===== config.mk =====
export PLATFORM = ihp-sg13g2
export DESIGN_NAME = key_tone_scheduler
export DESIGN_NICKNAME = d
export VERILOG_FILES = /design/src/rtl/piano_pkg.sv /design/src/rtl/tone_divider.sv /design/src/rtl/key_tone_scheduler.sv
export SDC_FILE = /design/constraint.sdc
export NUM_CORES = 1
export LEC_CHECK = 0
export BUFFER_PORTS_ARGS = -buffer_cell sg13g2_buf_4
export CAP_MARGIN = 20
export CORE_MARGIN = 20
export CORE_UTILIZATION = 35
export DETAILED_ROUTE_END_ITERATION = 12
export SETUP_SLACK_MARGIN = 0.3
export SYNTH_ARGS = -nofsm -noshare
export SYNTH_HDL_FRONTEND = slang
export SYNTH_SLANG_ARGS = --single-unit
export TNS_END_PERCENT = 50

===== constraint.sdc =====
create_clock -name clk -period 1.7 [get_ports clk]
set_clock_uncertainty 0.05 [all_clocks]
set_input_delay 0.17 -clock clk [delete_from_list [all_inputs] [get_ports clk]]
set_output_delay 0.17 -clock clk [all_outputs]
set_load 0.05 [all_outputs]

===== src/rtl/piano_pkg.sv =====
// rtl/piano_pkg.sv - note divisor table, scheduler state encoding and note index width
package piano_pkg;

  localparam int NOTE_IDX_W = 3;
  localparam int NUM_NOTES  = 8;

  typedef enum logic [1:0] {
    ST_IDLE    = 2'd0,
    ST_PLAY    = 2'd1,
    ST_GAP     = 2'd2,
    ST_SUSTAIN = 2'd3
  } state_t;

  // Half-period divisors at 25 MHz, C4..C5
  function automatic logic [15:0] note_div(input logic [NOTE_IDX_W-1:0] idx);
    case (idx)
      3'd0:    return 16'd47778;
      3'd1:    return 16'd42566;
      3'd2:    return 16'd37921;
      3'd3:    return 16'd35793;
      3'd4:    return 16'd31888;
      3'd5:    return 16'd28409;
      3'd6:    return 16'd25310;
      default: return 16'd23889;
    endcase
  endfunction

endpackage


===== src/rtl/tone_divider.sv =====
// rtl/tone_divider.sv - half-period counter producing the square wave; restart clears phase and mutes
module tone_divider #(
  parameter int DIV_W = 16
) (
  input  logic             clk,
  input  logic             reset,
  input  logic             restart,
  input  logic [DIV_W-1:0] div,
  output logic             speaker
);

  logic [DIV_W-1:0] count;

  always_ff @(posedge clk) begin
    if (reset || restart) begin
      count   <= '0;
      speaker <= 1'b0;
    end else if (count == div - DIV_W'(1)) begin
      count   <= '0;
      speaker <= ~speaker;
    end else begin
      count   <= count + DIV_W'(1);
    end
  end

endmodule


===== src/rtl/key_tone_scheduler.sv =====
// rtl/key_tone_scheduler.sv - shares one tone divider among the keys with mute gaps on note changes
// Optional release tail: KEY_TONE_SUSTAIN_EN
module key_tone_scheduler
  import piano_pkg::*;
#(
  parameter int NKEYS          = 8,
  parameter int DIV_W          = 16,
  parameter int GAP_CYCLES     = 256,
  parameter int SUSTAIN_CYCLES = 2500000
) (
  input  logic                  clk,
  input  logic                  reset,
  input  logic [NKEYS-1:0]      keys,
  output logic                  speaker,
  output logic                  note_valid,
  output logic [NOTE_IDX_W-1:0] active_note,
  output logic                  busy
);

  localparam int GAP_W = $clog2(GAP_CYCLES + 1);

  if (GAP_CYCLES < 1 || SUSTAIN_CYCLES < 1) begin : g_param_check
    $error("key_tone_scheduler: GAP_CYCLES and SUSTAIN_CYCLES must be >= 1");
  end

  state_t                state, next_state;
  logic [NOTE_IDX_W-1:0] win_idx;
  logic [GAP_W-1:0]      gap_cnt;
  logic                  any_key;
  logic                  gap_done;
  logic                  restart;
  logic                  sounding, stay_sounding;

  assign any_key  = |keys;
  assign gap_done = (gap_cnt == GAP_W'(GAP_CYCLES - 1));

  always_comb begin
    win_idx = '0;
    for (int i = 0; i < NKEYS; i++) begin
      if (keys[i]) win_idx = NOTE_IDX_W'(i);
    end
  end

`ifdef KEY_TONE_SUSTAIN_EN
  localparam int SUS_W = $clog2(SUSTAIN_CYCLES + 1);
  logic [SUS_W-1:0] sus_cnt;
  logic             sus_done;
  assign sus_done = (sus_cnt == SUS_W'(SUSTAIN_CYCLES - 1));
`endif

  always_comb begin
    next_state = state;
    case (state)
      ST_IDLE: if (any_key) next_state = ST_PLAY;
      ST_PLAY: begin
        if (!any_key) begin
`ifdef KEY_TONE_SUSTAIN_EN
          next_state = ST_SUSTAIN;
`else
          next_state = ST_IDLE;
`endif
        end else if (win_idx != active_note) begin
          next_state = ST_GAP;
        end
      end
      ST_GAP: if (gap_done) next_state = any_key ? ST_PLAY : ST_IDLE;
`ifdef KEY_TONE_SUSTAIN_EN
      ST_SUSTAIN: begin
        if (any_key)       next_state = (win_idx == active_note) ? ST_PLAY : ST_GAP;
        else if (sus_done) next_state = ST_IDLE;
      end
`endif
      default: next_state = ST_IDLE;
    endcase
  end

  // Phase is kept only while moving between PLAY and SUSTAIN; every other move restarts muted
  assign sounding      = (state == ST_PLAY) || (state == ST_SUSTAIN);
  assign stay_sounding = (next_state == ST_PLAY) || (next_state == ST_SUSTAIN);
  assign restart       = !(sounding && stay_sounding);

  always_ff @(posedge clk) begin
    if (reset) begin
      state       <= ST_IDLE;
      active_note <= '0;
      gap_cnt     <= '0;
    end else begin
      state <= next_state;
      if (next_state == ST_PLAY && !sounding) active_note <= win_idx;
      gap_cnt <= (state == ST_GAP && next_state == ST_GAP) ? gap_cnt + GAP_W'(1) : '0;
    end
  end

`ifdef KEY_TONE_SUSTAIN_EN
  always_ff @(posedge clk) begin
    if (reset) sus_cnt <= '0;
    else       sus_cnt <= (state == ST_SUSTAIN && next_state == ST_SUSTAIN) ? sus_cnt + SUS_W'(1) : '0;
  end
`endif

  assign note_valid = sounding;
  assign busy       = (state != ST_IDLE);

  tone_divider #(
    .DIV_W(DIV_W)
  ) u_tone_divider (
    .clk    (clk),
    .reset  (reset),
    .restart(restart),
    .div    (DIV_W'(note_div(active_note))),
    .speaker(speaker)
  );

endmodule

Yosys cells after proc, flatten, opt, wreduce, memory -nomap -nowiden
Index checks and enable logic that the tools add are counted.
Widths: inputs -> output; s select.
{"block": "totals", "mem_bits_rw": 0, "latch_bits": 0, "n_memories": 0, "reg_bits": 31, "mem_bits_ro": 0, "wordCells": 53}
{"block": "classes", "n_lt_le_gt_ge": 0, "div_mod_pow": 0, "n_mul": 0, "n_reduce_logical": 14, "eq_ne": 15, "muxes": 14, "add_sub_neg": 3, "bitwise_logic": 2, "shifts": 0}
{"cell": "$pmux 16 s7", "count": 1}
{"cell": "$mux 3", "count": 6}
{"cell": "$add 16x1->16 const B", "count": 1}
{"cell": "$eq 16x16->1", "count": 1}
{"cell": "$sub 16x1->16 const B", "count": 1}
{"cell": "$add 9x1->9 const B", "count": 1}
{"cell": "$eq 3x3->1 const B", "count": 3}
{"cell": "$eq 9x8->1 const B", "count": 1}
{"cell": "$eq 2x2->1 const B", "count": 4}
{"cell": "$mux 2", "count": 4}
{"cell": "$reduce_or 8->1", "count": 1}
{"cell": "$eq 3x2->1 const B", "count": 2}
{"cell": "$pmux 2 s3", "count": 1}
{"cell": "$eq 2x1->1 const B", "count": 2}
{"cell": "$reduce_or 2->1", "count": 2}
{"cell": "$eq 3x1->1 const B", "count": 1}
{"cell": "$logic_and 1x1->1", "count": 3}
{"cell": "$logic_not 3->1", "count": 1}
{"cell": "$logic_or 1x1->1", "count": 3}
{"cell": "$ne 3x3->1", "count": 1}
{"cell": "$logic_not 1->1", "count": 2}
{"cell": "$logic_not 2->1", "count": 1}
{"cell": "$mux 1", "count": 2}
{"cell": "$not 1->1", "count": 2}
{"cell": "$reduce_bool 2->1", "count": 1}

Depth between registers and ports, before layout
Gate-level depths: netlist (run 1).
{"block": "depth", "word_depth": 17, "mapped_depth": 10, "ltp_nobuf": 6}

Modules after synthesis
A second synthesis (run 1) with hierarchy kept.
{"block": "unflattened", "hier_cells": 262, "area_unflattened_um2": 3962.6}
{"mod": "tone_divider", "seq_area_each_um2": 832.8, "area_per_inst_um2": 2315.2, "n_inst": 1, "cells_each": 149}
{"mod": "key_tone_scheduler", "seq_area_each_um2": 685.8, "area_per_inst_um2": 1647.5, "n_inst": 1, "cells_each": 113}

Worst setup path before layout (run 1)
OpenSTA, ideal clock, no wires.
{"block": "synth_path", "path_type": "register -> register", "startpoint": "register active_note[1]", "endpoint": "register u_tone_divider.count[11]", "period_less_slack_ns": 1.575, "setup_ns": 0.122, "arrival_time_ns": 1.403, "path_slack_ns": 0.125, "stages_incl_launch_ff": 11, "path_cell_list": "dfrbpq_1 > buf_4 > buf_4 > nand3_1 > o21ai_1 > a21oi_1 > a221oi_1 > and4_1 > buf_2 > buf_8 > nor3_1"}
{"block": "synth_via", "elab_chain_cells": 10, "word_cells_on_any_way": 21}
{"item": "start: declaration", "line": "key_tone_scheduler.sv:16", "text": "output logic [NOTE_IDX_W-1:0] active_note,"}
{"item": "start signal: assignment", "line": "key_tone_scheduler.sv:89", "text": "if (next_state == ST_PLAY && !sounding) active_note <= win_idx;"}
{"item": "branches (longest 9 deep; another with $sub 16x1->16)"}
{"item": "$reduce_or 2->1 (no line) *"}
{"item": "end signal: assignment", "line": "tone_divider.sv:22", "text": "count <= count + DIV_W'(1);"}
{"item": "end: declaration", "line": "tone_divider.sv:12", "text": "logic [DIV_W-1:0] count;"}
Mark *: on every way between the ends.
A chain may end at the register's enable or synchronous reset.

Final worst setup path (run 1)
{"block": "layout_path", "startpoint": "register active_note[0]", "endpoint": "register u_tone_divider.speaker"}
{"block": "layout_via", "elab_chain_cells": 9, "word_cells_on_any_way": 20}
{"item": "branches (longest 9 deep; another with $sub 16x1->16)"}
{"item": "end signal: assignment", "line": "tone_divider.sv:20", "text": "speaker <= ~speaker;"}
{"item": "end: declaration", "line": "tone_divider.sv:9", "text": "output logic speaker"}
Parallel ways; which one is timed is not known.

==> impl_metrics.py, run 1 <==
metrics = {
    "place": {
        "port-buffer-count": 15,
        "globalplace.congestion": 0.467,
        "dp_hpwl_um": 5360,
        "placed_cells": 302,
    },
    "clocking": {
        "cts_tree": "built",
        "hold_buffers": 0,
        "cts_sinks": 31,
        "htreeDepth": 3,
        "clk_path_buf_depth": 2,
        "clk_pin_slew_ps": 40,
        "cts-root-buf": "buf_4",
        "clock_latency_ps": 220,
        "cts_buffers": 9,
    },
    "sta": {
        "drv_fanout": 0,
        "finalSetupViolCount": 0,
        "fin_crit_sh_pct": 84.5,
        "slew_headroom_pct": 88.8,
        "max_clock_freq_mhz": 696,
        "rsz0062_at_grt": "true",
        "setup-tns-final_ps": 0,
        "period_needed_ps": 1440,
        "hold_ws_ps": 57.2,
        "hold_viol": 0,
        "tightest_slew_ps": 282,
        "drv_slew": 0,
    },
    "die": {
        "core_area_um2": 10200,
        "initial_core_util_pct": 37.4,
        "dieArea_um2": 20900,
        "num_io_pins": 16,
        "die_w_um": 145,
        "die_y_um": 145,
        "n_tap_cell": 0,
        "rows": 26,
    },
    "worst_setup_path": {
        "cp-end-kind": "flip-flop",
        "critPathMaxStageDelay_ps": 230,
        "cp_data_required_time_ps": 1750,
        "cp_slowest_cell": "dfrbpq_2",
        "cpLargestDelayFamily": "simple AND/OR/NAND/NOR gates",
        "crit_type": "reg -> reg",
        "path_common_cell": "mux2_1",
        "arrival_ps": 1490,
        "worstPathMaxFanout": 6,
        "path_buf_inv": 0,
        "crit_path_start_kind": "flip-flop",
        "path_cells": "nor2b_2, mux2_1, a221oi_1, nor4_1, nand4_1, mux2_1",
    },
    "logic_synthesis": {
        "netlist_instances": 250,
        "ys.flop_type": "dfrbpq_1",
        "synth_most_common_cell": "dfrbpq_1",
        "syn_area_um2": 3830,
        "synth.distinct_cells": 34,
        "seq_area_frac_synth_pct": 39.7,
        "syn_avg_cell_area_um2": 15.3,
        "synth_common_cells": "dfrbpq_1 (31), nor3_1 (23), nor2_1 (22)",
        "yosys_warnings": 1,
        "yosys_register_bits": 31,
        "synth_top_area_share_pct": 39.7,
        "synth.largest_area_cell": "dfrbpq_1",
        "yosys-top-cells-area": "dfrbpq_1 (40%), xnor2_1 (6.8%), nor3_1 (5.5%)",
    },
    "route": {
        "vias_per_cell": 5.65,
        "drc": 0,
        "wl_per_cell_um": 21.0,
        "firstDrtPassIters": 4,
        "drt-total-wl_um": 7280,
        "ant_nets": 0,
        "route.vias.total": 1962,
        "dr.first_iter.drc_count": 109,
    },
    "cells_and_area": {
        "n_antenna_cell": 0,
        "syn2layout_area_growth_pct": 27.2,
        "fillers": 612,
        "utilization_pct": 47.6,
        "drive_gt1_share_pct": 20.2,
        "final_cells": 347,
        "fin_nets": 352,
    },
    "pwr": {
        "p_leak_uw": 0.359,
        "p_total_uw": 1870,
        "powerDensity_nw_per_um2": 384,
        "peakVddDrop_mv": 3.17,
    },
    "grt": {
        "grt-ovfl-total": 0,
        "grt_max_degree": 9,
        "grt_usage_pct": 4.65,
        "grt_pass1_wl_um": 11100,
        "grt_pass1_vias": 1846,
        "antenna_found_initial": 0,
    },
    "run": {
        "max-cap-violations": 0,
    },
    "status": {
        "status": "complete, no violations",
    },
    "worst_hold_path": {
        "hold_path_class": "in -> reg",
    },
}
## layer usage
layer   vias up  global-route usage, %  wire length (µm)
Metal5        -                      0                 0
Metal4        0                 0.0655               371
Metal3       64                   6.86              2830
Metal2      842                   12.4              4080
Metal1     1056                      -                 -
## timing repair
item,4_1_cts,5_1_grt
setup endpoints to repair,18,21
pin swaps,8,17
resized for setup,6,34
setup buffers,8,21
## flip-flops by register name (all words and copies together) (netlist names)
name                    count
state                       2
gap_cnt                     9
active_note                 3
u_tone_divider.speaker      1
u_tone_divider.count       16
## where the power goes
group	internal [µW]	switching [µW]	total [µW]
Combinational	195	215	410
Sequential	1020	24.5	1050
Clock	235	179	414
Total	1450	419	1870
## layout by cell type, fill, tap and decap left out, types with 4 or more instances in the layout
cell / instances
a21o_1: 4
a21oi_1: 8
a221oi_1: 11
and3_1: 4
buf_1: 37
buf_2: 7
buf_4: 24
buf_8: 10
dfrbpq_1: 21
dfrbpq_2: 10
inv_1: 16
nand2_1: 13
nand2b_1: 12
nand3_1: 9
nor2_1: 22
nor2b_1: 8
nor3_1: 15
nor3_2: 9
nor4_1: 4
o21ai_1: 13
tiehi: 31
xnor2_1: 18
xor2_1: 9
## metrics by stage
step	area [µm²]	setup WS, ps
global placement	4270	154
floorplan	4100	298
finish	4870	264
detailed placement	4270	112
global route	4870	197
CTS	4530	264
## cells by family after synthesis
family          Yosys count  share of synthesized area (%)
simple gates            120                           29.3
compound gates           39                           11.3
flops                    31                           39.7
buf+inv                  28                           7.35
xor+xnor                 27                           10.2
mux                       4                           1.94
other cells               1                          0.190
## cell type report
cell class / count / area, µm² / area share (%)
tie cells: 31 / 225 / 4.62
multi-input cells: 190 / 2100 / 43.0
inverters: 16 / 88.9 / 1.83
repair buffers: 63 / 742 / 15.2
flip-flops and latches: 31 / 1540 / 31.6
clock inverters: 1 / 5.44 / 0.112
clock buffers: 15 / 174 / 3.58
## path summary, 6_finish.rpt
kind / startpoint / cells after the start / to / slack, ps
max: active_note[0]$_SDFFE_PP0P_ / 6 / u_tone_divider.speaker$_SDFFE_PP0P_ / 260
max reg2reg: active_note[0]$_SDFFE_PP0P_ / 6 / u_tone_divider.speaker$_SDFFE_PP0P_ / 260
min: reset / 2 / active_note[0]$_SDFFE_PP0P_ / 60
min reg2reg: gap_cnt[8]$_SDFF_PP0_ / 2 / gap_cnt[8]$_SDFF_PP0_ / 230
(Power assumes the default switching activity.)
==> run 2: changes to the inputs <==
Clock period 1.7 ns to 1.4 ns, I/O delays scaled along.
==> run 2 against run 1 <==
Net effect: sequential share of layout area rose by 0.19 points; cell count fell by 0.29%; core utilization fell by 0.57 points; combinational power rose by 25%; critical path type unchanged; largest cell class unchanged; sequential cell count did not move; clock power rose by 7.5%; wire length fell by 6.9%; the run now ends with setup timing unresolved; fmax rose by 1.8%; highest routed layer unchanged.
==> impl_metrics.py, run 2 (synthesized netlist as in run 1, its figures left out) <==
metrics = {
    "route": {
        "ant_nets": 0,
        "drc": 0,
        "drt-total-wl_um": 6780,
        "route.vias.total": 1912,
        "firstDrtPassIters": 4,
        "wl_per_cell_um": 19.6,
        "dr.first_iter.drc_count": 108,
        "vias_per_cell": 5.53,
    },
    "cells_and_area": {
        "largest_reg_flops": 16,
        "utilization_pct": 47.0,
        "final_common_cell": "buf_1",
        "syn2layout_area_growth_pct": 25.6,
        "largestRegisters": "u_tone_divider.count (16), gap_cnt (9), active_note (3)",
        "fin_nets": 357,
        "final_cell_mix": "buf_1 (38), tiehi (31), dfrbpq_1 (26), buf_4 (24), xnor2_1 (18)",
        "n_antenna_cell": 0,
        "final_cells": 346,
        "top_register": "u_tone_divider.count",
        "design_area_um2": 4810,
        "drive_gt1_share_pct": 19.7,
        "fillers": 632,
    },
    "sta": {
        "rsz0062_at_grt": "true",
        "slew_headroom_pct": 89.5,
        "period_needed_ps": 1410,
        "drv_slew": 0,
        "hold_viol": 0,
        "hold_ws_ps": 29.0,
        "fin_crit_sh_pct": 101,
        "tightest_slew_ps": 263,
        "timing.final.ws_setup_ps": -11.2,
        "setup-tns-final_ps": -84.9,
        "finalSetupViolCount": 14,
        "max_clock_freq_mhz": 709,
        "drv_fanout": 0,
    },
    "clocking": {
        "cts_sinks": 31,
        "cts_buffers": 9,
        "clock_latency_ps": 220,
        "cts-root-buf": "buf_4",
        "htreeDepth": 3,
        "clk_pin_slew_ps": 40,
        "cts_tree": "built",
        "clk_path_buf_depth": 2,
    },
    "worst_setup_path": {
        "timing.rr.start": "active_note[0]$_SDFFE_PP0P_",
        "path_cells": "buf_8, nand2b_1, or3_1, a21o_1, a221oi_1, and4_2, buf_8, nor3_1",
        "worst-path-stages": 8,
        "crit_type": "reg -> reg",
        "crit_path_start_kind": "flip-flop",
        "critPathMaxStageDelay_ps": 250,
        "worstPathMaxFanout": 8,
        "reg2reg_depth": 8,
        "r2r_slack_ps": -10,
        "cp-end-kind": "flip-flop",
        "timing.rr.end": "u_tone_divider.count[5]$_SDFF_PP0_",
        "cp_slowest_cell": "and4_2",
        "path_common_cell": "buf_8",
        "cp_data_required_time_ps": 1450,
        "arrival_ps": 1460,
        "cpLargestDelayFamily": "simple AND/OR/NAND/NOR gates",
        "path_buf_inv": 2,
    },
    "grt": {
        "grt_usage_pct": 4.63,
        "grt_pass1_vias": 2007,
        "grt-ovfl-total": 0,
        "antenna_found_initial": 0,
        "grt_max_degree": 9,
        "grt_pass1_wl_um": 11300,
    },
    "die": {
        "die_w_um": 145,
        "initial_core_util_pct": 37.4,
        "rows": 26,
        "n_tap_cell": 0,
        "core_area_um2": 10200,
        "die_y_um": 145,
        "num_io_pins": 16,
        "dieArea_um2": 20900,
    },
    "pwr": {
        "p_leak_uw": 0.357,
        "p_int_uw": 1720,
        "pwr-share-comb_pct": 23.0,
        "powerDensity_nw_per_um2": 463,
        "p_seq_share_pct": 57.0,
        "clkPwrFrac_pct": 20.0,
        "swShare_pct": 22.7,
        "peakVddDrop_mv": 4.28,
        "p_sw_uw": 506,
    },
    "place": {
        "placed_cells": 318,
        "dp_hpwl_um": 5140,
        "place_area_um2": 4410,
        "globalplace.congestion": 0.475,
        "port-buffer-count": 15,
    },
    "worst_hold_path": {
        "hold_start": "reset",
        "hold_path_class": "in -> reg",
        "whs_path_depth": 2,
        "worst_hold_path.endpoint": "active_note[1]$_SDFFE_PP0P_",
    },
    "run": {
        "max-cap-violations": 0,
    },
    "status": {
        "status": "finished with violations",
        "violations": "setup timing",
    },
}
run 2: cell count changes in the layout (fill, tap and decap cells not counted), moves of 2 or more:
cell      previous run  this run
nor2_1              22        17
dfrbpq_2            10         5
nor2_2               0         5
dfrbpq_1            21        26
buf_2                7         9
buf_8               10         6
run 2: layer usage:
layer	GRT usage [%]	vias to the layer above	wire length [µm]
Metal1	-	1053	-
Metal2	11.9	822	3740
Metal3	7.19	37	2810
Metal4	0	0	226
Metal5	0	-	0
run 2: layout make-up:
cell class	instances	area (µm²)	area share, %
Clock buffer	9	131	2.72
Clock inverter	1	5.44	0.113
Inverter	16	90.7	1.89
Multi-Input combinational cell	190	2110	43.9
Sequential cell	31	1530	31.8
Tie cell	31	225	4.68
Timing Repair Buffer	68	717	14.9
run 2: power groups by stage:
stage / logic, µW / registers, µW / clock network (µW)
5_1_grt: 553 / 1270 / 497
3_3_place_gp: 452 / 1280 / 0
3_5_place_dp: 455 / 1290 / 0
6_report: 511 / 1270 / 445
2_1_floorplan: 304 / 1310 / 0
4_1_cts: 499 / 1270 / 462
run 2: how the worst max path moves through the flow:
| stage | slack [ps] | endpoint | from |
|---|---|---|---|
| floorplan | 20 | u_tone_divider.count[11]$_SDFF_PP0_ | active_note[0]$_SDFFE_PP0P_ |
| CTS | -0.4 | u_tone_divider.count[6]$_SDFF_PP0_ | active_note[0]$_SDFFE_PP0P_ |
| global placement | -20 | u_tone_divider.count[10]$_SDFF_PP0_ | active_note[1]$_SDFFE_PP0P_ |
| finish | -10 | u_tone_divider.count[5]$_SDFF_PP0_ | active_note[0]$_SDFFE_PP0P_ |
| detailed placement | -30 | u_tone_divider.count[15]$_SDFF_PP0_ | active_note[1]$_SDFFE_PP0P_ |
| global route | -80 | u_tone_divider.speaker$_SDFFE_PP0P_ | active_note[1]$_SDFFE_PP0P_ |
run 2: stage by stage:
| stage | setup slack [ps] | power, µW |
|---|---|---|
| 6_report | -11.2 | 2230 |
| 5_1_grt | -82.3 | 2320 |
| 4_1_cts | -0.425 | 2230 |
| 3_5_place_dp | -34.8 | 1740 |
| 3_3_place_gp | -19.0 | 1730 |
| 2_1_floorplan | 16.7 | 1610 |
run 2: what timing repair did:
item / 4_1_cts / 5_1_grt
pin swaps: 20 / 16
setup endpoints to repair: 29 / 29
gates resized for setup: 20 / 6
setup buffers: 14 / 4
hold buffers: 0 / 0
==> run 3: changes to the inputs <==
Settings changed: ABC_AREA set to 1, PLACE_DENSITY set to 0.55.
==> run 3 against run 2 <==
Net effect: the run still ends with setup timing unresolved; fmax grew 0.62%; largest cell class unchanged; critical endpoint is now u_tone_divider.count[2]$_SDFF_PP0_; core utilization grew 6.0 points; sequential share of layout area grew 1.5 points; critical path depth grew 3; synthesized area shrank 16%; total power grew 2.0%; via count shrank 15%; worst hold slack gained 0.87 ps; clock-buffer cell count grew 6; wire length shrank 14%; register-to-register slack is essentially flat.
==> impl_metrics.py, run 3 <==
metrics = {
    "logic_synthesis": {
        "synth_top_area_share_pct": 47.1,
        "yosys-top-cells-area": "dfrbpq_1 (47%), nor2_1 (8.8%), xnor2_1 (6.8%)",
        "syn_avg_cell_area_um2": 14.3,
        "synth.distinct_cells": 25,
        "syn_area_um2": 3220,
        "yosys_warnings": 1,
        "netlist_instances": 226,
        "synth.largest_area_cell": "dfrbpq_1",
        "synth_common_cells": "nor2_1 (39), dfrbpq_1 (31), inv_1 (31)",
        "seq_area_frac_synth_pct": 47.1,
        "yosys_register_bits": 31,
        "ys.flop_type": "dfrbpq_1",
        "synth_most_common_cell": "nor2_1",
    },
    "cells_and_area": {
        "n_antenna_cell": 0,
        "fillers": 532,
        "multi_input_area_um2": 1750,
        "design_area_um2": 4590,
        "drive_gt1_share_pct": 32.5,
        "final_common_cell": "buf_1",
        "final_cell_mix": "buf_1 (40), tiehi (31), nor2_1 (28), inv_1 (26), dfrbpq_1 (25)",
        "largestRegisters": "u_tone_divider.count (16), gap_cnt (9), active_note (3)",
        "syn2layout_area_growth_pct": 42.6,
        "final_cells": 329,
        "top_register": "u_tone_divider.count",
        "fin_nets": 334,
        "largest_reg_flops": 16,
        "register_area_um2": 1530,
    },
    "pwr": {
        "p_seq_share_pct": 55.7,
        "peakVddDrop_mv": 5.13,
        "pwr-share-comb_pct": 21.6,
        "powerDensity_nw_per_um2": 494,
        "p_total_uw": 2270,
        "swShare_pct": 23.1,
        "p_sw_uw": 524,
        "p_leak_uw": 0.271,
        "p_int_uw": 1750,
        "clkPwrFrac_pct": 22.7,
    },
    "worst_hold_path": {
        "hold_path_class": "in -> reg",
        "hold_start": "reset",
    },
    "sta": {
        "slew_headroom_pct": 91.9,
        "finalSetupViolCount": 2,
        "timing.final.ws_setup_ps": -2.43,
        "drv_slew": 0,
        "drv_fanout": 0,
        "period_needed_ps": 1400,
        "max_clock_freq_mhz": 713,
        "tightest_slew_ps": 204,
        "rsz0062_at_grt": "true",
        "hold_ws_ps": 29.9,
        "hold_viol": 0,
        "fin_crit_sh_pct": 100,
    },
    "die": {
        "die_w_um": 136,
        "core_area_um2": 8670,
        "initial_core_util_pct": 37.2,
        "dieArea_um2": 18500,
        "rows": 24,
        "die_y_um": 136,
        "num_io_pins": 16,
        "n_tap_cell": 0,
    },
    "route": {
        "drc": 0,
        "dr.first_iter.drc_count": 61,
        "wl_metal3_um": 2330,
        "routed-wl-metal4_um": 287,
        "route.vias.total": 1616,
        "wl_metal2_um": 3230,
        "vias_per_cell": 4.91,
        "firstDrtPassIters": 4,
        "ant_nets": 0,
        "drt-total-wl_um": 5850,
        "wl_per_cell_um": 17.8,
    },
    "run": {
        "max-cap-violations": 0,
    },
    "place": {
        "place_area_um2": 3970,
        "dp_hpwl_um": 4110,
        "placed_cells": 299,
        "globalplace.congestion": 0.453,
        "place_ws_ps": -24.4,
        "port-buffer-count": 15,
    },
    "grt": {
        "grt_usage_pct": 4.61,
        "antenna_found_initial": 0,
        "grt_max_degree": 9,
        "grt_pass1_vias": 1672,
        "grt_pass1_wl_um": 9240,
        "grt-ovfl-total": 0,
    },
    "worst_setup_path": {
        "reg2reg_depth": 11,
        "crit_path_start_kind": "flip-flop",
        "cp-end-kind": "flip-flop",
        "r2r_slack_ps": -2,
        "crit_type": "reg -> reg",
        "arrival_ps": 1460,
        "timing.rr.start": "active_note[2]$_SDFFE_PP0P_",
        "endpoint": "u_tone_divider.count[2]$_SDFF_PP0_",
        "cp_data_required_time_ps": 1460,
        "cp-startpoint": "active_note[2]$_SDFFE_PP0P_",
        "worstPathMaxFanout": 8,
        "timing.rr.end": "u_tone_divider.count[2]$_SDFF_PP0_",
    },
    "clocking": {
        "cts_tree": "built",
        "cts-root-buf": "buf_4",
        "clk_pin_slew_ps": 40,
        "cts_buffers": 9,
        "clock_latency_ps": 220,
        "clk_path_buf_depth": 2,
        "cts_sinks": 31,
        "htreeDepth": 3,
        "hold_buffers": 0,
    },
    "status": {
        "status": "finished with violations",
        "violations": "setup timing",
    },
}
==> run 3: cells by family after synthesis <==
| kind of cell | synth area share, % |
|---|---|
| buffers and inverters | 6.93 |
| AO/OA/AOI/OAI | 6.08 |
| XOR/XNOR | 6.76 |
| other | 0.225 |
| flip-flops | 47.1 |
| AND/OR/NAND/NOR | 32.9 |
==> run 3: power by group through the flow <==
| stage | combinational (µW) | clock [µW] | sequential, µW |
|---|---|---|---|
| 3_3_place_gp | 384 | 0 | 1280 |
| 3_5_place_dp | 380 | 0 | 1280 |
| 4_1_cts | 439 | 539 | 1260 |
| 6_report | 490 | 516 | 1260 |
| 5_1_grt | 535 | 577 | 1270 |
| 2_1_floorplan | 258 | 0 | 1300 |
==> run 3: worst min-delay path by stage <==
stage | slack, ps | cells past startpoint | end
after floorplan | 140 | 1 | active_note[2]$_SDFFE_PP0P_
after global placement | 250 | 2 | u_tone_divider.count[6]$_SDFF_PP0_
after detailed placement | 240 | 2 | u_tone_divider.count[6]$_SDFF_PP0_
after CTS | 20 | 2 | active_note[1]$_SDFFE_PP0P_
after global routing | 10 | 2 | active_note[2]$_SDFFE_PP0P_
final | 30 | 2 | active_note[2]$_SDFFE_PP0P_
==> run 3: cell type report <==
cell class                 instances  area share (%)
timing repair buffer              61            15.2
clock inverter                     1           0.118
clock buffer                      15            3.79
sequential                        31            33.3
tie                               31            4.90
inverter                          32            4.70
multi-input combinational        158            38.0
==> run 3: worst max-delay path, stage by stage, from the launching register on <==
cell and delay (ps):
dfrbpq_2 230, buf_8 100, buf_8 70, nor2_2 60, a22oi_1 100, nor4_2 150
nand4_1 130, nor3_2 150, nor2_2 70, inv_4 60, buf_16 80, nor3_2 30
==> run 3: metal layers <==
layer	GRT usage, %	vias up	part of all wire, %
Metal1	-	928	-
Metal3	6.93	35	40
Metal2	11.7	653	55
Metal5	0	-	0
Metal4	0.465	0	4.9
==> run 3: repair_timing <==
action / in CTS / in global routing
pin swaps: 9 / 17
endpoints found under the setup margin: 30 / 31
setup buffers: 9 / 5
resized for setup: 24 / 32
==> run 3: through the flow <==
stage          util, %  setup TNS, ps
4_1_cts           50.8              0
5_1_grt           53.0          -1280
2_1_floorplan        -          -18.3
3_5_place_dp      45.9           -143
6_report          53.0          -3.94
3_3_place_gp      45.9          -13.6
